`src/rtl/tmds_channel_encoder.sv`:
```
// Three-channel DVI TMDS 8b/10b encoder, two-stage pipeline in the pixel clock domain.
// Stage 1 registers the transition-minimised word; stage 2 applies DC balance per channel.
module tmds_channel_encoder #(
    parameter bit         CTRL_BLUE_ONLY = 1'b1,
    parameter logic [9:0] RESET_WORD     = 10'b1101010100
) (
    input  logic        clk,
    input  logic        reset,
    input  logic [23:0] rgb,
    input  logic        hsync,
    input  logic        vsync,
    input  logic        vde,
    input  logic [3:0]  ctl,
    output logic [9:0]  tmds_ch0,
    output logic [9:0]  tmds_ch1,
    output logic [9:0]  tmds_ch2
);

    function automatic logic [3:0] count_ones(input logic [7:0] d);
        logic [3:0] n;
        n = 4'd0;
        for (int i = 0; i < 8; i++) n = n + {3'b000, d[i]};
        return n;
    endfunction

    function automatic logic [8:0] min_transitions(input logic [7:0] d);
        logic [3:0] n1;
        logic       use_xnor;
        logic [8:0] q;
        n1       = count_ones(d);
        use_xnor = (n1 > 4'd4) || ((n1 == 4'd4) && !d[0]);
        q        = 9'd0;
        q[0]     = d[0];
        for (int i = 1; i < 8; i++)
            q[i] = use_xnor ? ~(q[i-1] ^ d[i]) : (q[i-1] ^ d[i]);
        q[8] = ~use_xnor;
        return q;
    endfunction

    function automatic logic [9:0] ctrl_code(input logic [1:0] c);
        logic [9:0] w;
        case (c)
            2'b00:   w = 10'b1101010100;
            2'b01:   w = 10'b0010101011;
            2'b10:   w = 10'b0101010100;
            default: w = 10'b1010101011;
        endcase
        return w;
    endfunction

    logic       vde_d;
    logic [1:0] ctrl_in [3];
    logic [9:0] word    [3];

    // ch0 always carries the syncs; ch1/ch2 carry ctl only in HDMI-style control mode.
    always_comb begin
        ctrl_in[0] = {vsync, hsync};
        ctrl_in[1] = CTRL_BLUE_ONLY ? 2'b00 : ctl[1:0];
        ctrl_in[2] = CTRL_BLUE_ONLY ? 2'b00 : ctl[3:2];
    end

    always_ff @(posedge clk) begin
        if (!reset) vde_d <= 1'b0;
        else        vde_d <= vde;
    end

    for (genvar ch = 0; ch < 3; ch++) begin : g_chan
        logic [8:0]        q_m;
        logic [1:0]        ctrl_d;
        logic signed [4:0] cnt;
        logic [9:0]        word_nx;
        logic signed [4:0] cnt_nx;
        logic [3:0]        n1q;
        logic signed [5:0] diff6;
        logic signed [4:0] diff;

        always_ff @(posedge clk) begin
            if (!reset) begin
                q_m    <= 9'd0;
                ctrl_d <= 2'b00;
            end else begin
                q_m    <= min_transitions(rgb[ch*8 +: 8]);
                ctrl_d <= ctrl_in[ch];
            end
        end

        // diff = N1q - N0q = 2*N1q - 8, always within -8..+8
        always_comb begin
            n1q   = count_ones(q_m[7:0]);
            diff6 = $signed({1'b0, n1q, 1'b0}) - 6'sd8;
            diff  = diff6[4:0];
        end

        always_comb begin
            word_nx = ctrl_code(ctrl_d);
            cnt_nx  = 5'sd0;
            if (vde_d) begin
                if ((cnt == 5'sd0) || (diff == 5'sd0)) begin
                    word_nx = {~q_m[8], q_m[8], q_m[8] ? q_m[7:0] : ~q_m[7:0]};
                    cnt_nx  = q_m[8] ? (cnt + diff) : (cnt - diff);
                end else if (((cnt > 5'sd0) && (diff > 5'sd0)) ||
                             ((cnt < 5'sd0) && (diff < 5'sd0))) begin
                    word_nx = {1'b1, q_m[8], ~q_m[7:0]};
                    cnt_nx  = cnt + (q_m[8] ? 5'sd2 : 5'sd0) - diff;
                end else begin
                    word_nx = {1'b0, q_m[8], q_m[7:0]};
                    cnt_nx  = cnt + diff - (q_m[8] ? 5'sd0 : 5'sd2);
                end
            end
        end

        always_ff @(posedge clk) begin
            if (!reset) begin
                cnt  <= 5'sd0;
                word[ch] <= RESET_WORD;
            end else begin
                cnt  <= cnt_nx;
                word[ch] <= word_nx;
            end
        end
    end

    assign tmds_ch0 = word[0];
    assign tmds_ch1 = word[1];
    assign tmds_ch2 = word[2];

endmodule

```
`config.mk`:
```
export PLATFORM = asap7
export DESIGN_NAME = tmds_channel_encoder
export DESIGN_NICKNAME = d
export VERILOG_FILES = /design/src/rtl/tmds_channel_encoder.sv
export SDC_FILE = /design/constraint.sdc
export NUM_CORES = 1
export LEC_CHECK = 0
export BUFFER_PORTS_ARGS = -buffer_cell BUFx2_ASAP7_75t_R
export CAP_MARGIN = 20
export CELL_PAD_IN_SITES_DETAIL_PLACEMENT = 0
export CELL_PAD_IN_SITES_GLOBAL_PLACEMENT = 1
export CORE_UTILIZATION = 51
export CORNER = BC
export DETAILED_ROUTE_END_ITERATION = 12
export PLACE_DENSITY = 0.95
export RECOVER_POWER = 25
export SYNTH_ARGS = -nofsm -noshare
export SYNTH_HDL_FRONTEND = slang
export SYNTH_SLANG_ARGS = --single-unit
```
`constraint.sdc`:
```
# times in ps, capacitances in fF
create_clock -name clk -period 1270 [get_ports clk]
set_clock_uncertainty 10 [all_clocks]
set_input_delay 254 -clock clk [delete_from_list [all_inputs] [get_ports clk]]
set_output_delay 254 -clock clk [all_outputs]
set_load 1 [all_outputs]
```
==> metrics.yaml, run 1 <==
drtAntennaViolNets: 0
netlist.area_leader.share_pct: 27.68
ctsHoldBuffers: 0
grt_start_max_net_pins: 32
synth_compound_area_share_pct: 11.15
crit_family: "adder cells"
setup_viol: 0
rsz0062_at_grt: "no"
vias_per_cell: 6.017
synth_ff_type: "DFFHQNx1"
layout.nets: 698
multiInputGateArea_um2: 48.27
synthTopCellsByArea: "DFFHQNx1 28%, XNOR2x2 18%, FAx1 10%"
ys_async_sr_fraction_pct: 0
cts_max_level: 3
drcViolationCount: 0
path_class: "reg -> reg"
gr-total-overflow: 0
grt_pass1_wl_um: 1868
core_area_um2: 144.3
wl_um: 1066
hold_depth: 2
cpPeakStageDelay_ps: 79
clkSlewWorstSetupHoldPaths_ps: 18
io_pins: 63
wl_m2_um: 378
cp.required_ps: 1306
period_share_pct: 46.99
vias: 4332
synth_seq_cells: 72
start_util_pct: 52.55
path_max_fanout: 7
synth_comb_area_leader: "XOR/XNOR gates"
syn-cell-area_um2: 75.85
fin_area_um2: 83.22
area_growth_pct: 9.727
dpl_cell_area_um2: 80.79
tightest_slew_ps: 183.0
cp_common_cell: "FAx1"
tns_ps: 0
drt_iter0_drc: 78
diodes: 0
regArea_um2: 21.00
slowest_stage: "FAx1"
gp_congestion: 0.5374
end_kind: "register"
fmax_mhz: 1676
track_usage_pct: 7.154
report.final.slew_viol_count: 0
synthAdderAreaFrac_pct: 10.75
final-hold-violation-count: 0
chipHeight_um: 14.19
yosysUniqueCellTypes: 37
r2r.worst_path.cells: 15
crit_path_cell_trace: "FAx1, FAx1, INVx1, FAx1, OR2x2, XNOR2x2, XNOR2x2, FAx1, FAx1, INVx1, AND4x1, XOR2x2, OAI21x1, AO21x1, OA211x2"
worstSkewPairLatency_ps: 47
m4RoutedLength_um: 83
holdCritPathClass: "reg -> reg"
port_buffers: 58
ctsResizeCount: 0
cts_buffer_depth: 2
synthCells: 580
rows: 44
routedWlPerCell_um: 1.481
min_from: "g_chan[2].q_m[4]"
root_buffer: "BUFx4"
r2r_slack_ps: 673
route.m3.wl_um: 568
synth_largest_area_cell: "DFFHQNx1"
crit_buf_inv: 2
synth_commonest_cells: "108 x INVx1, 85 x XNOR2x2, 72 x DFFHQNx1"
yosys.area_share.simple_pct: 18.20
dr.pass1.iters: 3
hpwl_um: 893.7
synth_nets: 651
reg2reg_from: "g_chan[2].q_m[0]"
n_fill_cell: 706
numCtsBuffers: 9
relSlewSlack_pct: 42.82
final_layout_size_suffix_gt1_share_pct: 45.57
die_x_um: 14.19
maxCapViolCount: 0
post-cts-setup-buffers: 0
cts.sinks: 72
synth-xor-area-share_pct: 23.55
cts_tree: "built"
startpoint_type: "register"
hold_path_end: "word[2][4]"
outcome: "finished clean"
synth_most_common_cell: "INVx1"
timing.rr.end: "g_chan[2].cnt[4]"
worstPathArrival_ps: 633
die-area_um2: 201.5
yosys_warnings: 1
synth_seq_area_share_pct: 27.68
first_global_vias: 4493
syn_area_per_cell_um2: 0.1308
fin_crit_ps: 596.8
==> metrics by stage <==
step           utilization, %  instances  setup slack [ps]  hold slack, ps
2_1_floorplan               -        580             673.2           39.18
3_3_place_gp            55.97        704             639.4           39.83
3_5_place_dp            55.97        704             630.0           40.20
4_1_cts                 57.66        720             670.1           40.23
5_1_grt                 57.66        720             647.3           41.61
6_report                57.66        720             673.2           40.13
==> registers in the layout, indices dropped and copies added (netlist names) <==
signal / cells
word: 30
vde_d: 1
g_chan.cnt: 12
g_chan.q_m: 27
g_chan.ctrl_d: 2
==> how the worst max path moves through the flow <==
stage,from,endpoint,depth (start not counted)
4_1_cts,g_chan[2].q_m[0],g_chan[2].cnt[4],15
2_1_floorplan,rgb[9],g_chan[1].q_m[7],14
5_1_grt,g_chan[2].q_m[0],g_chan[2].cnt[4],15
6_report,g_chan[2].q_m[0],g_chan[2].cnt[4],15
3_3_place_gp,rgb[8],g_chan[1].q_m[7],15
3_5_place_dp,rgb[8],g_chan[1].q_m[7],15
==> layout make-up <==
class | count | share of cell area, %
Sequential cell | 72 | 25.23
Clock buffer | 13 | 2.575
Clock inverter | 3 | 0.3504
Inverter | 108 | 5.676
Timing Repair Buffer | 58 | 5.081
Multi-Input combinational cell | 378 | 58.01
Tap cell | 88 | 3.083
==> routing by layer <==
metal	track usage, %	vias up	part of all wire [%]
M7	0	-	0
M6	0	0	0
M5	2.677	0	3.3
M4	2.105	35	7.8
M3	15.64	148	53
M2	14.22	2363	35
M1	-	1786	-
==> layout by cell type (no fill, tap or decap), drive strengths merged <==
| cell | n |
|---|---|
| INV | 111 |
| XNOR2 | 88 |
| DFFHQN | 72 |
| BUF | 71 |
| AND2 | 55 |
| FA | 38 |
| NAND2 | 30 |
| XOR2 | 23 |
| AO21 | 20 |
| OA211 | 19 |
| NOR2 | 17 |
| OR3 | 13 |
| OA21 | 12 |
| OR2 | 11 |
| AND3 | 11 |
| OAI21 | 8 |
| AND4 | 8 |
| AOI21 | 6 |
| MAJ | 3 |
| OA22 | 2 |
| NOR3 | 2 |
| AO221 | 2 |
| AO31 | 2 |
| NAND3 | 2 |
| OAI22 | 1 |
| AO32 | 1 |
| AO33 | 1 |
| AND5 | 1 |
| OR4 | 1 |
| AOI211 | 1 |
==> logic make-up (layout without fill, tap and decap cells) <==
kind of cell	count (synthesis)	count (layout)
adder cells (fa/ha/maj)	41	41
XOR/XNOR	111	111
flip-flops	72	72
buffers and inverters	130	182
AND/OR/NAND/NOR	151	151
AO/OA/AOI/OAI	75	75
==> tightest hold or removal path: stages (launching register included) <==
cell      delay (ps)
DFFHQNx1          41
XNOR2x2           18
NAND2x1            5
Power of run 1 is left out: the tool's default activity adds up to more than one toggle a clock period on the data nets, which glitch-free logic cannot reach.
==> run 2: changes to the inputs <==
Settings changed: CORE_UTILIZATION 51 to 48, PLACE_DENSITY 0.95 to 0.92.
Clock period 1270 ps to 620 ps, I/O delays scaled along.
==> metrics.yaml, run 2 (same netlist as run 1, synthesis figures left out) <==
root_buffer: "BUFx4"
outcome: "finished clean"
slowest_stage: "FAx1"
utilization_pct: 53.56  # -4.1 points
final-hold-violation-count: 0  # unchanged
final_layout_size_suffix_gt1_share_pct: 45.57  # unchanged
crit_path_cell_trace: "FAx1, FAx1, INVx1, FAx1, OR2x2, XNOR2x2, XNOR2x2, FAx1, FAx1, INVx1, AND4x1, XOR2x2, OAI21x1, AO21x1, OA211x2"
core_area_um2: 155.6  # +7.8%
startpoint_type: "register"
drt_iter0_drc: 76  # -2.6%
rsz0062_at_grt: "no"
n_fill_cell: 740  # +4.8%
crit_family: "adder cells"
crit_buf_inv: 2  # unchanged
period_share_pct: 94.95  # +48 points
setup_viol: 0  # unchanged
die-area_um2: 212.3  # +5.4%
worstSkewPairLatency_ps: 48  # about the same
diodes: 0  # unchanged
cpPeakStageDelay_ps: 79  # about the same
path_class: "reg -> reg"
drcViolationCount: 0  # unchanged
multiInputGateArea_um2: 48.27  # unchanged
holdCritPathClass: "reg -> reg"
report.final.slew_viol_count: 0  # unchanged
largest_register_ff_count: 30  # unchanged
crit_path_start: "g_chan[2].q_m[0]"
clkSlewWorstSetupHoldPaths_ps: 18  # about the same
cts_buffer_depth: 2  # unchanged
hpwl_um: 883.9  # -1.1%
first_global_vias: 4395  # -2.2%
gr-total-overflow: 0  # unchanged
ctsHoldBuffers: 0  # unchanged
end_kind: "register"
wl_um: 1075  # +0.84%
vias_per_cell: 5.992  # -0.41%
min_from: "g_chan[2].q_m[6]"
tightest_slew_ps: 185.9  # +2.945 ps
relSlewSlack_pct: 41.90  # -0.92 points
die_x_um: 14.57  # +2.6%
path_max_fanout: 7  # unchanged
layout_common_cells: "108 x INVx1, 85 x XNOR2x2, 72 x DFFHQNx1"
reg_top3: "word x30, g_chan.q_m x27, g_chan.cnt x12"
ctsResizeCount: 0  # unchanged
gp_congestion: 0.5586  # +3.9%
cp.required_ps: 656  # -650 ps
chipHeight_um: 14.57  # +2.6%
area_growth_pct: 9.881
cts.sinks: 72  # unchanged
grt_start_max_net_pins: 32  # unchanged
final_common_cell: "INVx1"
maxCapViolCount: 0  # unchanged
regArea_um2: 21.00  # unchanged
cp_common_cell: "FAx1"
drtAntennaViolNets: 0  # unchanged
start_util_pct: 48.74  # -3.8 points
post-cts-setup-buffers: 0  # unchanged
fin_crit_ps: 588.7  # -8.096 ps
dpl_cell_area_um2: 80.90  # +0.14%
io_pins: 63  # unchanged
grt_pass1_wl_um: 1885  # +0.91%
cts_max_level: 3  # unchanged
rows: 46  # +4.5%
fin_area_um2: 83.34  # +0.14%
cts_tree: "built"
dr.pass1.iters: 4  # +1
reg2reg_from: "g_chan[2].q_m[0]"
track_usage_pct: 6.752  # -0.40 points
tns_ps: 0  # unchanged
top_register: "word"
routedWlPerCell_um: 1.485  # +0.29%
layout.nets: 698  # unchanged
port_buffers: 58  # unchanged
worstPathArrival_ps: 624  # -8 ps
vias: 4338  # +0.14%
fmax_mhz: 1699  # +1.4%
numCtsBuffers: 9  # unchanged
run 2: cell counts in the layout (fill, tap and decap cells not counted):
Identical to the previous run, type by type.
run 2: routing by layer:
metal  GRT usage (%)  vias to the layer above  routed length, um
M7                 0                        -                  0
M6                 0                        0                  0
M5             2.670                        0                 37
M4             1.982                       33                 75
M3             14.24                      169                556
M2             13.94                     2353                404
M1                 -                     1783                  -
run 2: cell type report:
type	instances	share of cell area [%]
Clock inverter	3	0.3499
Tap cell	92	3.219
Clock buffer	13	2.572
Sequential cell	72	25.19
Multi-Input combinational cell	378	57.93
Inverter	108	5.668
Timing Repair Buffer	58	5.073
run 2: worst paths after layout:
| path | end | slack [ps] | cells after the start |
|---|---|---|---|
| worst max-delay path | g_chan[2].cnt[4] | 31 | 15 |
| worst min-delay path | word[2][6] | 39 | 2 |
| worst max register to register | g_chan[2].cnt[4] | 31 | 15 |
| worst min register to register | word[2][6] | 39 | 2 |
run 2: through the flow:
| stage | worst slack, ps | std cells | hold WS (ps) |
|---|---|---|---|
| 2_1_floorplan | 82.05 | 580 | 39.18 |
| 3_3_place_gp | 32.02 | 708 | 40.23 |
| 3_5_place_dp | 24.94 | 708 | 40.74 |
| 4_1_cts | 29.79 | 724 | 39.16 |
| 5_1_grt | 7.020 | 724 | 40.06 |
| 6_report | 31.34 | 724 | 38.87 |
run 2: worst reg2reg max path: stages (launching register included):
cell	delay, ps
DFFHQNx1	48
FAx1	78
FAx1	66
INVx1	14
FAx1	79
OR2x2	42
XNOR2x2	24
XNOR2x2	33
FAx1	30
FAx1	53
INVx1	12
AND4x1	25
XOR2x2	26
OAI21x1	7
AO21x1	16
OA211x2	25
Power of run 2 is left out for the same reason.
==> run 3: changes to the inputs <==
Settings changed: ABC_AREA from default to 1, CORE_UTILIZATION 48 to 47, GPL_TIMING_DRIVEN from default to 0, PLACE_DENSITY 0.92 to 0.91.
==> metrics.yaml, run 3 <==
vias_per_cell: 5.930  # -1.0%
ctsResizeCount: 0  # unchanged
maxCapViolCount: 0  # unchanged
syn_area_per_cell_um2: 0.1235  # -5.5%
synth_largest_area_cell: "DFFHQNx1"
worstPathArrival_ps: 523  # -102 ps
fmax_mhz: 2034  # +20%
relSlewSlack_pct: 65.30  # +23 points
largest_register_ff_count: 30  # unchanged
chipHeight_um: 14.77  # +1.3%
slowest_stage: "FAx1"
synth_most_common_cell: "INVx1"
end_kind: "register"
setup_viol: 0  # unchanged
path_class: "reg -> reg"
ctsHoldBuffers: 0  # unchanged
top_register: "word"
synth-xor-area-share_pct: 15.13  # -8.4 points
cts_buffer_depth: 2  # unchanged
crit_path_start: "g_chan[0].q_m[0]"
n_fill_cell: 781  # +5.5%
start_util_pct: 48.59  # -0.15 points
crit_buf_inv: 4  # +2
outcome: "finished clean"
io_pins: 63  # unchanged
synthCells: 620  # +6.9%
path_max_fanout: 4  # -3
final_common_cell: "INVx1"
area_growth_pct: 12.51
track_usage_pct: 7.468  # +0.72 points
clkSlewWorstSetupHoldPaths_ps: 20  # +2 ps
core_area_um2: 157.6  # +1.3%
m3_usage_pct: 15.94  # +1.7 points
drcViolationCount: 0  # unchanged
yosys_warnings: 1  # unchanged
rows: 46  # unchanged
synth_compound_area_share_pct: 19.84  # +8.7 points
port_buffers: 58  # unchanged
die_x_um: 14.77  # +1.3%
synth_commonest_cells: "140 x INVx1, 72 x DFFHQNx1, 55 x NOR2x1"
syn-cell-area_um2: 76.59  # +0.98%
synth_seq_cells: 72  # unchanged
grtUsagem4_pct: 2.583  # +0.60 points
report.final.slew_viol_count: 0  # unchanged
grt_util_m2_pct: 15.43  # +1.5 points
min_from: "g_chan[1].q_m[4]"
cp_common_cell: "FAx1"
final-hold-violation-count: 0  # unchanged
wl_um: 1225  # +14%
drt_iter0_drc: 49  # -36%
cts_max_level: 3  # unchanged
r2r_slack_ps: 128  # +97 ps
cts.sinks: 72  # unchanged
synth_seq_area_share_pct: 27.41  # -0.27 points
holdCritPathClass: "reg -> reg"
diodes: 0  # unchanged
rsz0062_at_grt: "no"
gr-total-overflow: 0  # unchanged
hpwl_um: 1052  # +19%
reg_top3: "word x30, g_chan.q_m x27, g_chan.cnt x12"
worstSkewPairLatency_ps: 49  # about the same
fin_crit_ps: 491.6  # -97.03 ps
period_share_pct: 79.29  # -16 points
yosys.area_share.simple_pct: 17.74  # -0.46 points
vias: 4661  # +7.4%
synth_nets: 691  # +6.1%
crit_family: "adder cells"
hold_depth: 1  # -1
post-cts-setup-buffers: 0  # unchanged
startpoint_type: "register"
ys_async_sr_fraction_pct: 0  # unchanged
yosysUniqueCellTypes: 34  # -8.1%
hold_path_end: "word[1][4]"
reg2reg_from: "g_chan[0].q_m[0]"
synth_ff_type: "DFFHQNx1"
layout.nets: 760  # +8.9%
grt_pass1_wl_um: 2067  # +9.7%
root_buffer: "BUFx4"
crit_path_cell_trace: "FAx1, FAx1, INVx1, FAx1, INVx1, FAx1, INVx1, NAND2x1, AND2x2, INVx1, FAx1, FAx1, AND3x1, XNOR2x2, AOI21x1, OA21x2"
netlist.area_leader.share_pct: 27.41  # -0.27 points
die-area_um2: 218.0  # +2.7%
tns_ps: 0  # unchanged
gp_congestion: 0.5549  # -0.66%
timing.rr.end: "g_chan[0].cnt[4]"
cpPeakStageDelay_ps: 62  # -17 ps
first_global_vias: 4680  # +6.5%
synthTopCellsByArea: "DFFHQNx1 27%, XOR2x2 11%, FAx1 10%"
drtAntennaViolNets: 0  # unchanged
cts_tree: "built"
cp.required_ps: 651  # -5 ps
numCtsBuffers: 9  # unchanged
final_layout_size_suffix_gt1_share_pct: 33.00  # -13 points
top_usage_layer: "M3"
synthAdderAreaFrac_pct: 10.47  # -0.28 points
tightest_slew_ps: 111.0  # -74.88 ps
routedWlPerCell_um: 1.559  # +5.0%
synth_comb_area_leader: "compound AO/OA/AOI/OAI gates"
layout_common_cells: "140 x INVx1, 72 x DFFHQNx1, 64 x BUFx2"
grt_start_max_net_pins: 15  # -53%
r2r.worst_path.cells: 16  # +1
dr.pass1.iters: 3  # -1
## run 3: changes by cell type after synthesis, moves of 20 or more
cell | previous run | this run
AOI21x1 | 6 | 36
XOR2x2 | 22 | 53
INVx1 | 108 | 140
AND2x2 | 53 | 25
XNOR2x2 | 85 | 16
OAI21x1 | 8 | 28
NOR2x1 | 17 | 55
## run 3: stage by stage
step	setup slack [ps]	cell area (um2)	hold slack [ps]	std cells	utilization (%)
3_5_place_dp	118.8	83.50	29.99	770	52.98
4_1_cts	125.0	86.17	28.80	786	54.67
6_report	128.4	86.17	27.45	786	54.67
2_1_floorplan	153.5	76.59	27.79	620	-
5_1_grt	103.9	86.17	29.10	786	54.67
3_3_place_gp	119.3	83.50	28.97	770	52.98
## run 3: per-layer routing
metal,up-vias,wire [um]
M4,35,93
M7,-,0
M5,0,42
M1,1940,-
M6,0,0
M2,2516,443
M3,170,645
## run 3: final cells by class
type                    count  area (um2)  area share, %
plain buffers               9      0.9477          1.100
clock buffers              12       2.027          2.352
clock inverters             4      0.6415         0.7445
inverters                 142       6.255          7.259
multi-input cells         397       48.39          56.16
flip-flops and latches     72       21.00          24.37
well taps                  92       2.683          3.113
repair buffers             58       4.228          4.907
## run 3: kinds of logic (layout without fill, tap and decap cells)
logic type	count (synthesis)	count (layout)
AO/OA/AOI/OAI	141	141
buffers and inverters	151	225
adder cells (fa/ha/maj)	40	40
XOR/XNOR	72	72
AND/OR/NAND/NOR	144	144
flip-flops	72	72
## run 3: worst max-delay path by stage
stage	cells past startpoint	slack [ps]	end
after floorplan	15	154	g_chan[1].q_m[3]
after global placement	16	119	g_chan[1].q_m[7]
after detailed placement	16	119	g_chan[1].q_m[3]
after CTS	16	125	g_chan[0].cnt[4]
after global routing	11	104	g_chan[2].cnt[3]
final	16	128	g_chan[0].cnt[4]
Power of run 3 is left out for the same reason.
